[config.mk]
export PLATFORM = asap7
export DESIGN_NAME = disp_share_arbiter
export DESIGN_NICKNAME = d
export VERILOG_FILES = /design/src/rtl/disp_share_pkg.sv /design/src/rtl/disp_share_arbiter_rr_pick.sv /design/src/rtl/disp_share_arbiter.sv
export SDC_FILE = /design/constraint.sdc
export NUM_CORES = 1
export LEC_CHECK = 0
export BUFFER_PORTS_ARGS = -buffer_cell BUFx2_ASAP7_75t_R
export CAP_MARGIN = 20
export CORE_ASPECT_RATIO = 0.6
export CORE_MARGIN = 1
export CORE_UTILIZATION = 51
export CORNER = BC
export DETAILED_ROUTE_END_ITERATION = 7
export PLACE_DENSITY = 0.86
export REMOVE_ABC_BUFFERS = 1
export SLEW_MARGIN = 20
export SYNTH_ARGS = -nofsm -noshare
export SYNTH_HDL_FRONTEND = slang
export SYNTH_SLANG_ARGS = --single-unit
[constraint.sdc]
# times in ps, capacitances in fF
create_clock -name clk_i -period 235 [get_ports clk_i]
set_input_delay 23.5 -clock clk_i [delete_from_list [all_inputs] [get_ports clk_i]]
set_output_delay 23.5 -clock clk_i [all_outputs]
set_load 2 [all_outputs]
[src/rtl/disp_share_pkg.sv]
// Shared types and constants for the display-sharing arbiters.
package disp_share_pkg;

   typedef enum logic {
      ST_IDLE = 1'b0,
      ST_HOLD = 1'b1
   } state_e;

   localparam int NDIGITS = 4;
   localparam int DIGIT_W = 4;
   localparam int WORD_W  = NDIGITS * DIGIT_W;

   function automatic int owner_w(input int n);
      return (n > 1) ? $clog2(n) : 1;
   endfunction

endpackage

[src/rtl/disp_share_arbiter_rr_pick.sv]
// Combinational round-robin picker: first requester after owner_i, wrapping, owner_i last.
module rr_pick
   import disp_share_pkg::*;
#(
   parameter int NREQ = 4,
   parameter int OW   = owner_w(NREQ)
) (
   input  logic [NREQ-1:0] req_i,
   input  logic [OW-1:0]   owner_i,
   output logic            found_o,
   output logic [OW-1:0]   idx_o
);

   always_comb begin
      int c;
      c       = 0;
      found_o = 1'b0;
      idx_o   = owner_i;
      // Walk farthest-to-nearest so the closest candidate is written last and wins.
      for (int k = NREQ; k >= 1; k--) begin
         c = int'(owner_i) + k;
         if (c >= NREQ) c = c - NREQ;
         if (req_i[OW'(c)]) begin
            found_o = 1'b1;
            idx_o   = OW'(c);
         end
      end
   end

endmodule

[src/rtl/disp_share_arbiter.sv]
// Round-robin sharing of the 4-digit sweep display with a minimum hold per owner.
// Define DISP_PREEMPT_EN to make requester 0 a preempting priority source.
module disp_share_arbiter
   import disp_share_pkg::*;
#(
   parameter int NREQ       = 4,
   parameter int NBITS_HOLD = 28,
   parameter int HOLD       = 100_000_000,
   localparam int OW        = owner_w(NREQ)
) (
   input  logic                   clk_i,
   input  logic                   rst_ni,
   input  logic [NREQ-1:0]        req_i,
   input  logic [WORD_W*NREQ-1:0] data_i,
   output logic [NREQ-1:0]        gnt_o,
   output logic [OW-1:0]          owner_o,
   output logic                   busy_o,
   output logic [DIGIT_W-1:0]     disp0_o,
   output logic [DIGIT_W-1:0]     disp1_o,
   output logic [DIGIT_W-1:0]     disp2_o,
   output logic [DIGIT_W-1:0]     disp3_o
);

   state_e                            state_q, state_d;
   logic [OW-1:0]                     owner_q, owner_d;
   logic [NBITS_HOLD-1:0]             cnt_q, cnt_d;
   logic [NREQ-1:0]                   gnt_q, gnt_d;
   logic [NDIGITS-1:0][DIGIT_W-1:0]   disp_q, disp_d;

   logic          rr_found;
   logic [OW-1:0] rr_idx;
   logic          sel_found;
   logic [OW-1:0] sel_idx;
   logic          expire;
   logic          decide;

   rr_pick #(
      .NREQ (NREQ),
      .OW   (OW)
   ) u_disp_rr_pick (
      .req_i   (req_i),
      .owner_i (owner_q),
      .found_o (rr_found),
      .idx_o   (rr_idx)
   );

   always_comb begin
      sel_found = rr_found;
      sel_idx   = rr_idx;
`ifdef DISP_PREEMPT_EN
      // Requester 0 wins every arbitration it takes part in, including keeping its own grant.
      if (req_i[0]) begin
         sel_found = 1'b1;
         sel_idx   = '0;
      end
`endif
   end

   always_comb begin
      expire = (cnt_q == NBITS_HOLD'(HOLD - 1)) || !req_i[owner_q];
      decide = 1'b1;
      if (state_q == ST_HOLD) begin
`ifdef DISP_PREEMPT_EN
         decide = expire || (req_i[0] && (owner_q != '0));
`else
         decide = expire;
`endif
      end
   end

   always_comb begin
      state_d = state_q;
      owner_d = owner_q;
      cnt_d   = cnt_q;
      disp_d  = disp_q;
      gnt_d   = '0;
      if (!decide) begin
         cnt_d  = cnt_q + 1'b1;
         disp_d = data_i[WORD_W*owner_q +: WORD_W];
      end else if (sel_found) begin
         state_d = ST_HOLD;
         owner_d = sel_idx;
         cnt_d   = '0;
         disp_d  = data_i[WORD_W*sel_idx +: WORD_W];
      end else begin
         // Nobody left: release the display but leave the last digits showing.
         state_d = ST_IDLE;
         cnt_d   = '0;
      end
      if (state_d == ST_HOLD) gnt_d = NREQ'(1) << owner_d;
   end

   always_ff @(posedge clk_i or negedge rst_ni) begin
      if (!rst_ni) begin
         state_q <= ST_IDLE;
         owner_q <= OW'(NREQ - 1);
         cnt_q   <= '0;
         gnt_q   <= '0;
         disp_q  <= '0;
      end else begin
         state_q <= state_d;
         owner_q <= owner_d;
         cnt_q   <= cnt_d;
         gnt_q   <= gnt_d;
         disp_q  <= disp_d;
      end
   end

   assign gnt_o   = gnt_q;
   assign owner_o = owner_q;
   assign busy_o  = (state_q == ST_HOLD);
   assign disp0_o = disp_q[0];
   assign disp1_o = disp_q[1];
   assign disp2_o = disp_q[2];
   assign disp3_o = disp_q[3];

endmodule

==> impl_metrics.ini, run 1 <==
[yosys]
synth_area_leaders = DFFASRHQNx1, NAND2x1, AND4x1, AND2x2, OA211x2
synth_simple_gate_area_share_pct = 36.2
synth_compound_area_share_pct = 21.8
syn-cell-area_um2 = 59.5
synth-xor-area-share_pct = 1.62
syn_area_per_cell_um2 = 0.127
syn_inst = 467
yosysTopAreaCellShare_pct = 32.5
yosysWarnings = 1
yosys.cell_types.count = 37
synth_comb_area_leader = simple AND/OR/NAND/NOR gates
ys_seq_area_share_pct = 32.5
synth_seq_cells = 51
synth_area_leader_cell = DFFASRHQNx1
synthAdderAreaFrac_pct = 0

[finish]
final-seq-area_um2 = 19.3
layout-drive-gt1-share_pct = 43.6
num_antenna_cells = 0
area_delta_synth_final_pct = 25.3
multiInputGateArea_um2 = 35.8
nNetsFinal = 712
postLayoutCoreUtil_pct = 66.4
nFillCells = 563

[run_status]
status = finished, final reports clean

[critical_path]
worstSetupPathType = flop to flop
start_kind = flop
critPathSlowestCell = DFFASRHQNx1
crit_family = simple AND/OR/NAND/NOR gates
slowest_delay_ps = 52
cp.arrival_ps = 265
worst-path-buf-inv = 1
end_kind = flop
cp_cell_sequence = OR4x1 > OR4x1 > OR3x2 > BUFx3 > OR4x1 > NAND2x1 > AND3x1
cp_max_fo = 7
cp_common_cell = OR4x1
cp.required_ps = 267

[power]
power.share.clock_pct = 8.5
peakVddDrop_v = 0.00858
power_density_nw_per_um2 = 30300
netSwitchingPower_w = 0.000982
internal_power_w = 0.00128
combPwrFrac_pct = 73.4
swShare_pct = 43.4
seqPwrFrac_pct = 18.1
leakage_nw = 43.5

[flow_run]
maxCapViolations = 0

[routing]
wl_per_cell_um = 2.02
drtAntennaViolNets = 0
vias = 5208
drt-total-wl_um = 1420
drc = 0
vias_per_cell = 7.42
first_pass_iters = 4
drtIter0Drc = 158

[sta]
maxSlewViolCount = 0
timing.final.crit_share_pct = 99.3
clock-skew-final_ps = 3.05
tightest_slew_ps = 90.7
rsz0062_at_grt = yes
finalHoldViolCount = 0
layout_min_cycle_time_ps = 233
slew_headroom_pct = 71.7
layout_setup_ws_ps = 1.59
max_freq_mhz = 4280
setup_viol = 0

[clock_network]
clock_path_buffers = 2
clk_pin_slew_ps = 23
cts.htree.levels = 2
cts_made_buffers = 5
cts-root-buf = BUFx4
clk_latency_ps = 44
cts_num_sinks = 51
cts_tree = done

[worst_hold_path]
hold_path_class = input port to flop

[floorplan]
io_pins = 93
die_w_um = 15.9
core-area_um2 = 112
initial_utilization_pct = 53.0
die_area_um2 = 165
fp-row-count = 30
die_h_um = 10.4

[global_routing]
grt_pass1_vias = 4872
grt.overflow.total = 0
track_usage_pct = 10.4
grt_max_degree = 27
grt_pass1_wl_um = 2270

[placed_design]
dp_hpwl_um = 1090
routabilityCongestion = 0.596
dp_slack_ps = -0.426
io_buffers = 92
-- power groups by stage --
stage / registers, W / logic (W) / clock network [W]
final: 0.000410 / 0.00166 / 0.000192
after global routing: 0.000413 / 0.00172 / 0.000200
after CTS: 0.000410 / 0.00163 / 0.000195
after detailed placement: 0.000426 / 0.00159 / 0
after global placement: 0.000426 / 0.00156 / 0
after floorplan: 0.000478 / 0.00116 / 0
-- metal layers --
layer,vias up,track usage [%],routed length [um]
M7,-,0,0
M6,0,0,1
M5,2,2.20,42
M4,44,3.52,238
M3,482,19.1,631
M2,2727,26.2,507
M1,1953,-,-
-- synth_stat cells --
master / instances
NAND2x1: 59
DFFASRHQNx1: 51
AND2x2: 36
INVx1: 36
BUFx2: 33
AND4x1: 32
OR3x1: 29
OA211x2: 27
AO21x1: 25
AND3x1: 21
OR2x2: 20
AOI22x1: 16
AO221x2: 9
OAI21x1: 9
AOI21x1: 7
NOR2x1: 7
NOR3x1: 6
OR4x1: 5
AOI221x1: 4
BUFx3: 4
XOR2x2: 4
AO221x1: 3
OA21x2: 3
OR3x2: 3
AND5x1: 2
BUFx6f: 2
NOR2x2: 2
OR5x1: 2
XNOR2x2: 2
AND2x4: 1
AND4x2: 1
AO31x2: 1
NAND3x1: 1
OA31x2: 1
OR2x6: 1
OR3x4: 1
TIEHIx1: 1
-- cell families (layout without fill, tap and decap cells) --
logic type,Yosys count,in the layout
buffers and inverters,75,200
AOI/OAI and AO/OA,105,105
and+or+nand+nor,229,229
DFF,51,51
other,1,51
xor gates and xnor gates,6,6
-- registers in the layout, summed over array words and instances (netlist names) --
signal,cells
cnt_q,28
disp0_o,4
disp1_o,4
disp2_o,4
disp3_o,4
gnt_o,4
owner_o,2
busy_o,1
-- worst reg2reg max path, delay by kind of cell, from the launching register on --
family | cells | stage delay, ps
flops | 1 | 52
simple gates | 6 | 150
buf+inv | 1 | 18
-- final timing paths --
check | to | startpoint | slack (ps) | depth (start not counted)
max | cnt_q[22] | cnt_q[9] | 2 | 7
min | disp1_o[1] | data_i[37] | 8 | 4
max reg2reg | cnt_q[22] | cnt_q[9] | 2 | 7
min reg2reg | cnt_q[26] | cnt_q[26] | 43 | 1
max in group asynchronous | disp2_o[3] | rst_ni | 162 | 4
min in group asynchronous | cnt_q[22] | rst_ni | 11 | 3
-- cell usage in the layout, fill, tap and decap left out, types with 2 or more instances in the layout --
cell type and n:
AND2x2 35, AO21x1 25, OA211x2 27, OR3x1 29, BUFx2 94, OR2x2 20, OAI21x1 9, AND2x4 2
INVx1 36, AOI21x1 7, XNOR2x2 2, XOR2x2 4, AND4x1 32, OR3x2 3, NAND2x2 4, OR4x1 5
BUFx6f 9, OR5x1 2, NAND2x1 55, NOR2x2 2, NOR3x1 6, NOR2x1 7, AOI221x1 4, BUFx3 52
AO221x2 9, TIEHIx1 51, AND5x1 2, AO221x1 3, AND3x1 21, AOI22x1 16, OA21x2 3, DFFASRHQNx1 51
BUFx4 5
-- repair_timing --
action | CTS | global route
resized for setup | 0 | 7
hold buffers | 1 | 1
pin swaps | 2 | 2
setup buffers | 4 | 4
setup endpoints to repair | 10 | 13
hold endpoints to repair | 22 | 2
-- final cells by class --
type	count	share of cell area (%)
multi-input cells	340	48.0
flip-flops and latches	51	25.9
repair buffers	157	17.5
tie cells	51	2.99
well taps	60	2.35
inverters	36	2.11
clock buffers	6	0.997
clock inverters	1	0.137
-- stage by stage --
| step | cell area, um^2 | hold WS (ps) | std cells | total power (W) | TNS, ps |
|---|---|---|---|---|---|
| after CTS | 73.8 | 1.10 | 697 | 0.00223 | 0 |
| final | 74.6 | 8.39 | 702 | 0.00226 | 0 |
| after global placement | 72.5 | 38.7 | 685 | 0.00199 | 0 |
| after detailed placement | 72.5 | 39.0 | 685 | 0.00201 | -0.632 |
| after global routing | 74.6 | 6.02 | 702 | 0.00234 | -1.94 |
| after floorplan | 58.7 | -2.29 | 478 | 0.00164 | -7789 |
Power figures use the tool's default switching activity.
==> run 2: changes to the inputs <==
==> constraint.sdc (replaced) <==
# times in ps, capacitances in fF
create_clock -name clk_i -period 235 [get_ports clk_i]
set_input_delay 47 -clock clk_i [delete_from_list [all_inputs] [get_ports clk_i]]
set_output_delay 47 -clock clk_i [all_outputs]
set_load 2 [all_outputs]
==> run 2 against run 1 <==
Largest cell class unchanged. Clock power is 18% higher. Core utilization is 0.18 points lower. Largest power group unchanged. Via count is 1.1% higher.
==> impl_metrics.ini, run 2 (synthesized netlist as in run 1, its figures left out) <==
[clock_network]
clock_path_buffers = 2
cts_hold_repair.buffers = 0
clk_latency_ps = 45
cts_made_buffers = 5
cts.htree.levels = 2
cts-root-buf = BUFx4
cts_num_sinks = 51
cts_tree = done
clk_pin_slew_ps = 24

[sta]
finalHoldViolCount = 0
setup_viol = 0
tns_ps = 0
max_freq_mhz = 4290
rsz0062_at_grt = yes
timing.final.crit_share_pct = 99.1
layout_min_cycle_time_ps = 233
clock-skew-final_ps = 3.55
tightest_slew_ps = 87.7
maxSlewViolCount = 0
slew_headroom_pct = 72.6

[power]
power.share.clock_pct = 9.9
peakVddDrop_v = 0.0113
power_density_nw_per_um2 = 30700
internal_power_w = 0.00131
swShare_pct = 42.8
power_w = 0.00228
netSwitchingPower_w = 0.000978
leakage_nw = 43.3
combPwrFrac_pct = 72.3
seqPwrFrac_pct = 17.8

[routing]
wl_per_cell_um = 2.04
drtIter0Drc = 163
vias = 5264
vias_per_cell = 7.53
first_pass_iters = 5
drt-total-wl_um = 1430
drc = 0
drtAntennaViolNets = 0

[finish]
area_delta_synth_final_pct = 25.0
layout-drive-gt1-share_pct = 42.7
final_cell_mix = BUFx2, NAND2x1, DFFASRHQNx1, TIEHIx1, BUFx3
final_common_cell = BUFx2
nNetsFinal = 708
num_antenna_cells = 0
regMostFlops = cnt_q
largest_reg_flops = 28
nFillCells = 522

[flow_run]
maxCapViolations = 0

[critical_path]
crit_family = simple AND/OR/NAND/NOR gates
cp_cell_sequence = BUFx6f > NAND2x1 > OA211x2 > OR3x4 > NOR2x2 > BUFx3 > BUFx6f > AND3x1 > OA21x2
cp.required_ps = 270
critPathSlowestCell = DFFASRHQNx1
worstSetupPathType = flop to flop
cp.arrival_ps = 268
cp_common_cell = BUFx6f
worst-path-buf-inv = 3
cp_max_fo = 15
reg2reg_depth = 9
slowest_delay_ps = 49
cp_num_cells = 9
start_kind = flop
end_kind = flop

[placed_design]
routabilityCongestion = 0.584
io_buffers = 92
dp_hpwl_um = 1100

[floorplan]
die_area_um2 = 165
die_h_um = 10.4
core-area_um2 = 112
initial_utilization_pct = 53.0
fp-row-count = 30
die_w_um = 15.9
io_pins = 93

[worst_hold_path]
hold_path_class = input port to asynchronous set/reset pin

[global_routing]
grt.m2_usage_pct = 27.0
grt_max_degree = 34
track_usage_pct = 10.5
grt_busiest_layer = M2
grt_pass1_vias = 4677
grt_pass1_wl_um = 2270
grt.overflow.total = 0
grt_util_m4_pct = 3.33
m3_usage_pct = 18.5

[run_status]
status = finished, final reports clean
run 2: per-stage QoR:
step | utilization [%] | area [um^2] | hold WS (ps) | instances | setup WS (ps)
floorplan | - | 58.7 | 21.2 | 478 | -259
global placement | 64.4 | 72.4 | 41.0 | 685 | 3.14
detailed placement | 64.4 | 72.4 | 42.3 | 685 | -2.91
CTS | 65.7 | 73.9 | 10.7 | 697 | 3.34
global route | 66.2 | 74.4 | 11.0 | 699 | -0.985
finish | 66.2 | 74.4 | 10.2 | 699 | 2.15
run 2: layer usage:
layer	up-vias	wire length [um]
M7	-	0
M3	484	637
M6	0	0
M1	1946	-
M5	0	48
M2	2779	499
M4	55	244
run 2: power groups by stage:
| stage | sequential (W) | clock [W] | combinational, W |
|---|---|---|---|
| floorplan | 0.000478 | 0 | 0.00116 |
| global placement | 0.000421 | 0 | 0.00155 |
| detailed placement | 0.000423 | 0 | 0.00158 |
| CTS | 0.000407 | 0.000225 | 0.00161 |
| global route | 0.000410 | 0.000233 | 0.00172 |
| finish | 0.000406 | 0.000226 | 0.00165 |
run 2: worst paths after layout:
check | startpoint | slack (ps) | end
max | owner_o[1] | 2 | gnt_o[1]
min | rst_ni | 10 | cnt_q[5]
max reg2reg | owner_o[1] | 2 | gnt_o[1]
min reg2reg | cnt_q[26] | 43 | cnt_q[26]
max in group asynchronous | rst_ni | 164 | cnt_q[15]
min in group clk_i | data_i[41] | 31 | disp2_o[1]
run 2: cell type report:
class	instances	area (um^2)	share of cell area, %
sequential	51	19.3	26.0
clock inverter	1	0.102	0.137
clock buffer	7	0.977	1.31
tie	51	2.23	3.00
timing repair buffer	153	12.9	17.3
inverter	36	1.57	2.12
tap	60	1.75	2.35
multi-input combinational	340	35.5	47.8
run 2: timing repair:
item / 4_1_cts / 5_1_grt
setup buffers: 4 / 2
endpoints found under the setup margin: 11 / 8
pin swaps: 2 / 9
resized for setup: 0 / 9
==> run 3: changes to the inputs <==
--- a/config.mk
+++ b/config.mk
@@ -7,9 +7,11 @@
 export LEC_CHECK = 0
 export BUFFER_PORTS_ARGS = -buffer_cell BUFx2_ASAP7_75t_R
 export CAP_MARGIN = 20
+export CELL_PAD_IN_SITES_DETAIL_PLACEMENT = 2
+export CELL_PAD_IN_SITES_GLOBAL_PLACEMENT = 2
 export CORE_ASPECT_RATIO = 0.6
 export CORE_MARGIN = 1
-export CORE_UTILIZATION = 51
+export CORE_UTILIZATION = 33
 export CORNER = BC
 export DETAILED_ROUTE_END_ITERATION = 7
 export PLACE_DENSITY = 0.86
==> run 3 against run 2 <==
Combinational power up 5%. Final cell count increased by 4.3%. Setup slack worse by 0.17 ps. Register-to-register slack is essentially flat. Sequential cell count stayed put. Power increased by 1.3%. Sequential share of layout area is 0.51 points lower. Cell area up 2.0%. Routed wire length increased by 22%. Via count up 0.99%. Count of clock-buffer cells in the layout decreased by 2.
==> impl_metrics.ini, run 3 (synthesized netlist as in run 1, its figures left out) <==
[run_status]
status = finished, final reports clean

[power]
leakage_nw = 44.4
power_density_nw_per_um2 = 30500
peakVddDrop_v = 0.00899

[floorplan]
die_area_um2 = 240
die_h_um = 12.4
core-area_um2 = 177
initial_utilization_pct = 33.6
fp-row-count = 38
die_w_um = 19.3
io_pins = 93

[routing]
wl_m2_um = 731
wl_m4_um = 167
drtAntennaViolNets = 0
dr.max_layer_used = M5
drc = 0
drtIter0Drc = 116
first_pass_iters = 4
vias = 5316
wl_per_cell_um = 2.40
m3WireLength_um = 807
drt-total-wl_um = 1750
vias_per_cell = 7.29

[clock_network]
clk_latency_ps = 45
cts_tree = done
clock_path_buffers = 2
cts_num_sinks = 51
clk_pin_slew_ps = 23
cts.htree.levels = 2
cts_made_buffers = 5
cts_hold_repair.buffers = 0
cts-root-buf = BUFx4

[critical_path]
r2r-end = cnt_q[27]
start_kind = flop
r2r-start = cnt_q[9]
rrSetupSlack_ps = 2
slowest_delay_ps = 53
critPathSlowestCell = DFFASRHQNx1
reg2reg_depth = 6
end_kind = flop
cp_common_cell = OR4x1
cp_max_fo = 4
worstSetupPathType = flop to flop
cp.arrival_ps = 266
cp.required_ps = 268
cp_cell_sequence = OR4x1 > OR4x1 > OR3x2 > OR5x1 > XOR2x2 > AND2x4
worstSetupEndpoint = cnt_q[27]
critPathLaunch = cnt_q[9]

[placed_design]
io_buffers = 92
dp_hpwl_um = 1330
routabilityCongestion = 0.562

[sta]
max_freq_mhz = 4290
layout_min_cycle_time_ps = 233
clock-skew-final_ps = 3.22
setup_viol = 0
rsz0062_at_grt = yes
maxSlewViolCount = 0
timing.final.crit_share_pct = 99.2
timing.hold.ws_ps = 9.22
tightest_slew_ps = 91.4
slew_headroom_pct = 71.4
finalHoldViolCount = 0

[finish]
layout-drive-gt1-share_pct = 44.3
final_cell_mix = BUFx2, BUFx3, NAND2x1
final_common_cell = BUFx2
largest_reg_flops = 28
nNetsFinal = 722
regMostFlops = cnt_q
area_delta_synth_final_pct = 27.5
postLayoutCoreUtil_pct = 42.8
num_antenna_cells = 0

[global_routing]
grt.overflow.total = 0
track_usage_pct = 8.78
grt_max_degree = 27
grt_pass1_wl_um = 2680
grt_pass1_vias = 5195

[worst_hold_path]
hold_path_class = input port to asynchronous set/reset pin

[flow_run]
maxCapViolations = 0
==> run 3: cell count changes in the layout (fill, tap and decap cells not counted), moves of 2 or more <==
cell | before | now
BUFx6f | 10 | 15
INVx3 | 0 | 2
BUFx12 | 2 | 0
BUFx3 | 47 | 59
==> run 3: power breakdown <==
| part | switching, W | leakage [nW] | internal [W] |
|---|---|---|---|
| Clock | 0.000117 | 0.544 | 0.0000591 |
| Sequential | 0.0000405 | 5.49 | 0.000370 |
| Combinational | 0.000864 | 38.4 | 0.000864 |
| Total | 0.00102 | 44.4 | 0.00129 |
==> run 3: timing repair <==
| action | 4_1_cts | 5_1_grt |
|---|---|---|
| gates cloned | 0 | 2 |
| resized for setup | 3 | 12 |
| endpoints found under the setup margin | 18 | 27 |
| setup buffers | 6 | 9 |
| pin swaps | 5 | 13 |
==> run 3: how the worst min path moves through the flow <==
stage                         start    endpoint  depth (start not counted)
after floorplan              rst_ni  owner_o[0]                          0
after global placement    cnt_q[26]   cnt_q[26]                          1
after detailed placement  cnt_q[26]   cnt_q[26]                          1
after CTS                    rst_ni   cnt_q[14]                          1
after global routing         rst_ni   cnt_q[14]                          1
final                        rst_ni   cnt_q[14]                          1
==> run 3: per-stage QoR <==
step,instances,power (W),TNS (ps),worst slack [ps],area [um^2]
6_report,729,0.00231,0,1.98,75.9
5_1_grt,729,0.00240,-23.0,-2.84,75.9
4_1_cts,718,0.00226,0,1.07,74.6
3_5_place_dp,704,0.00206,-0.520,-0.520,73.2
3_3_place_gp,704,0.00203,0,3.56,73.2
2_1_floorplan,478,0.00164,-7813,-259,58.7
==> run 3: final cells by class <==
type / count / area, um^2
Clock buffer: 5 / 0.510
Clock inverter: 3 / 0.233
Fill cell: 1159 / 101
Inverter: 36 / 1.57
Multi-Input combinational cell: 340 / 35.6
Sequential cell: 51 / 19.3
Tap cell: 76 / 2.22
Tie cell: 51 / 2.23
Timing Repair Buffer: 167 / 14.2
==> run 3: layer usage <==
layer  vias up  global-route usage [%]
M5           0                    1.73
M7           -                       0
M2        3012                    21.1
M6           0                       0
M1        1974                       -
M4          46                    2.94
M3         284                    17.1
==> run 3: critical path: cells and delay by family, from the launching register on <==
family | cells | cell delay, ps
flip-flops | 1 | 53
XOR/XNOR | 1 | 28
AND/OR/NAND/NOR | 5 | 140
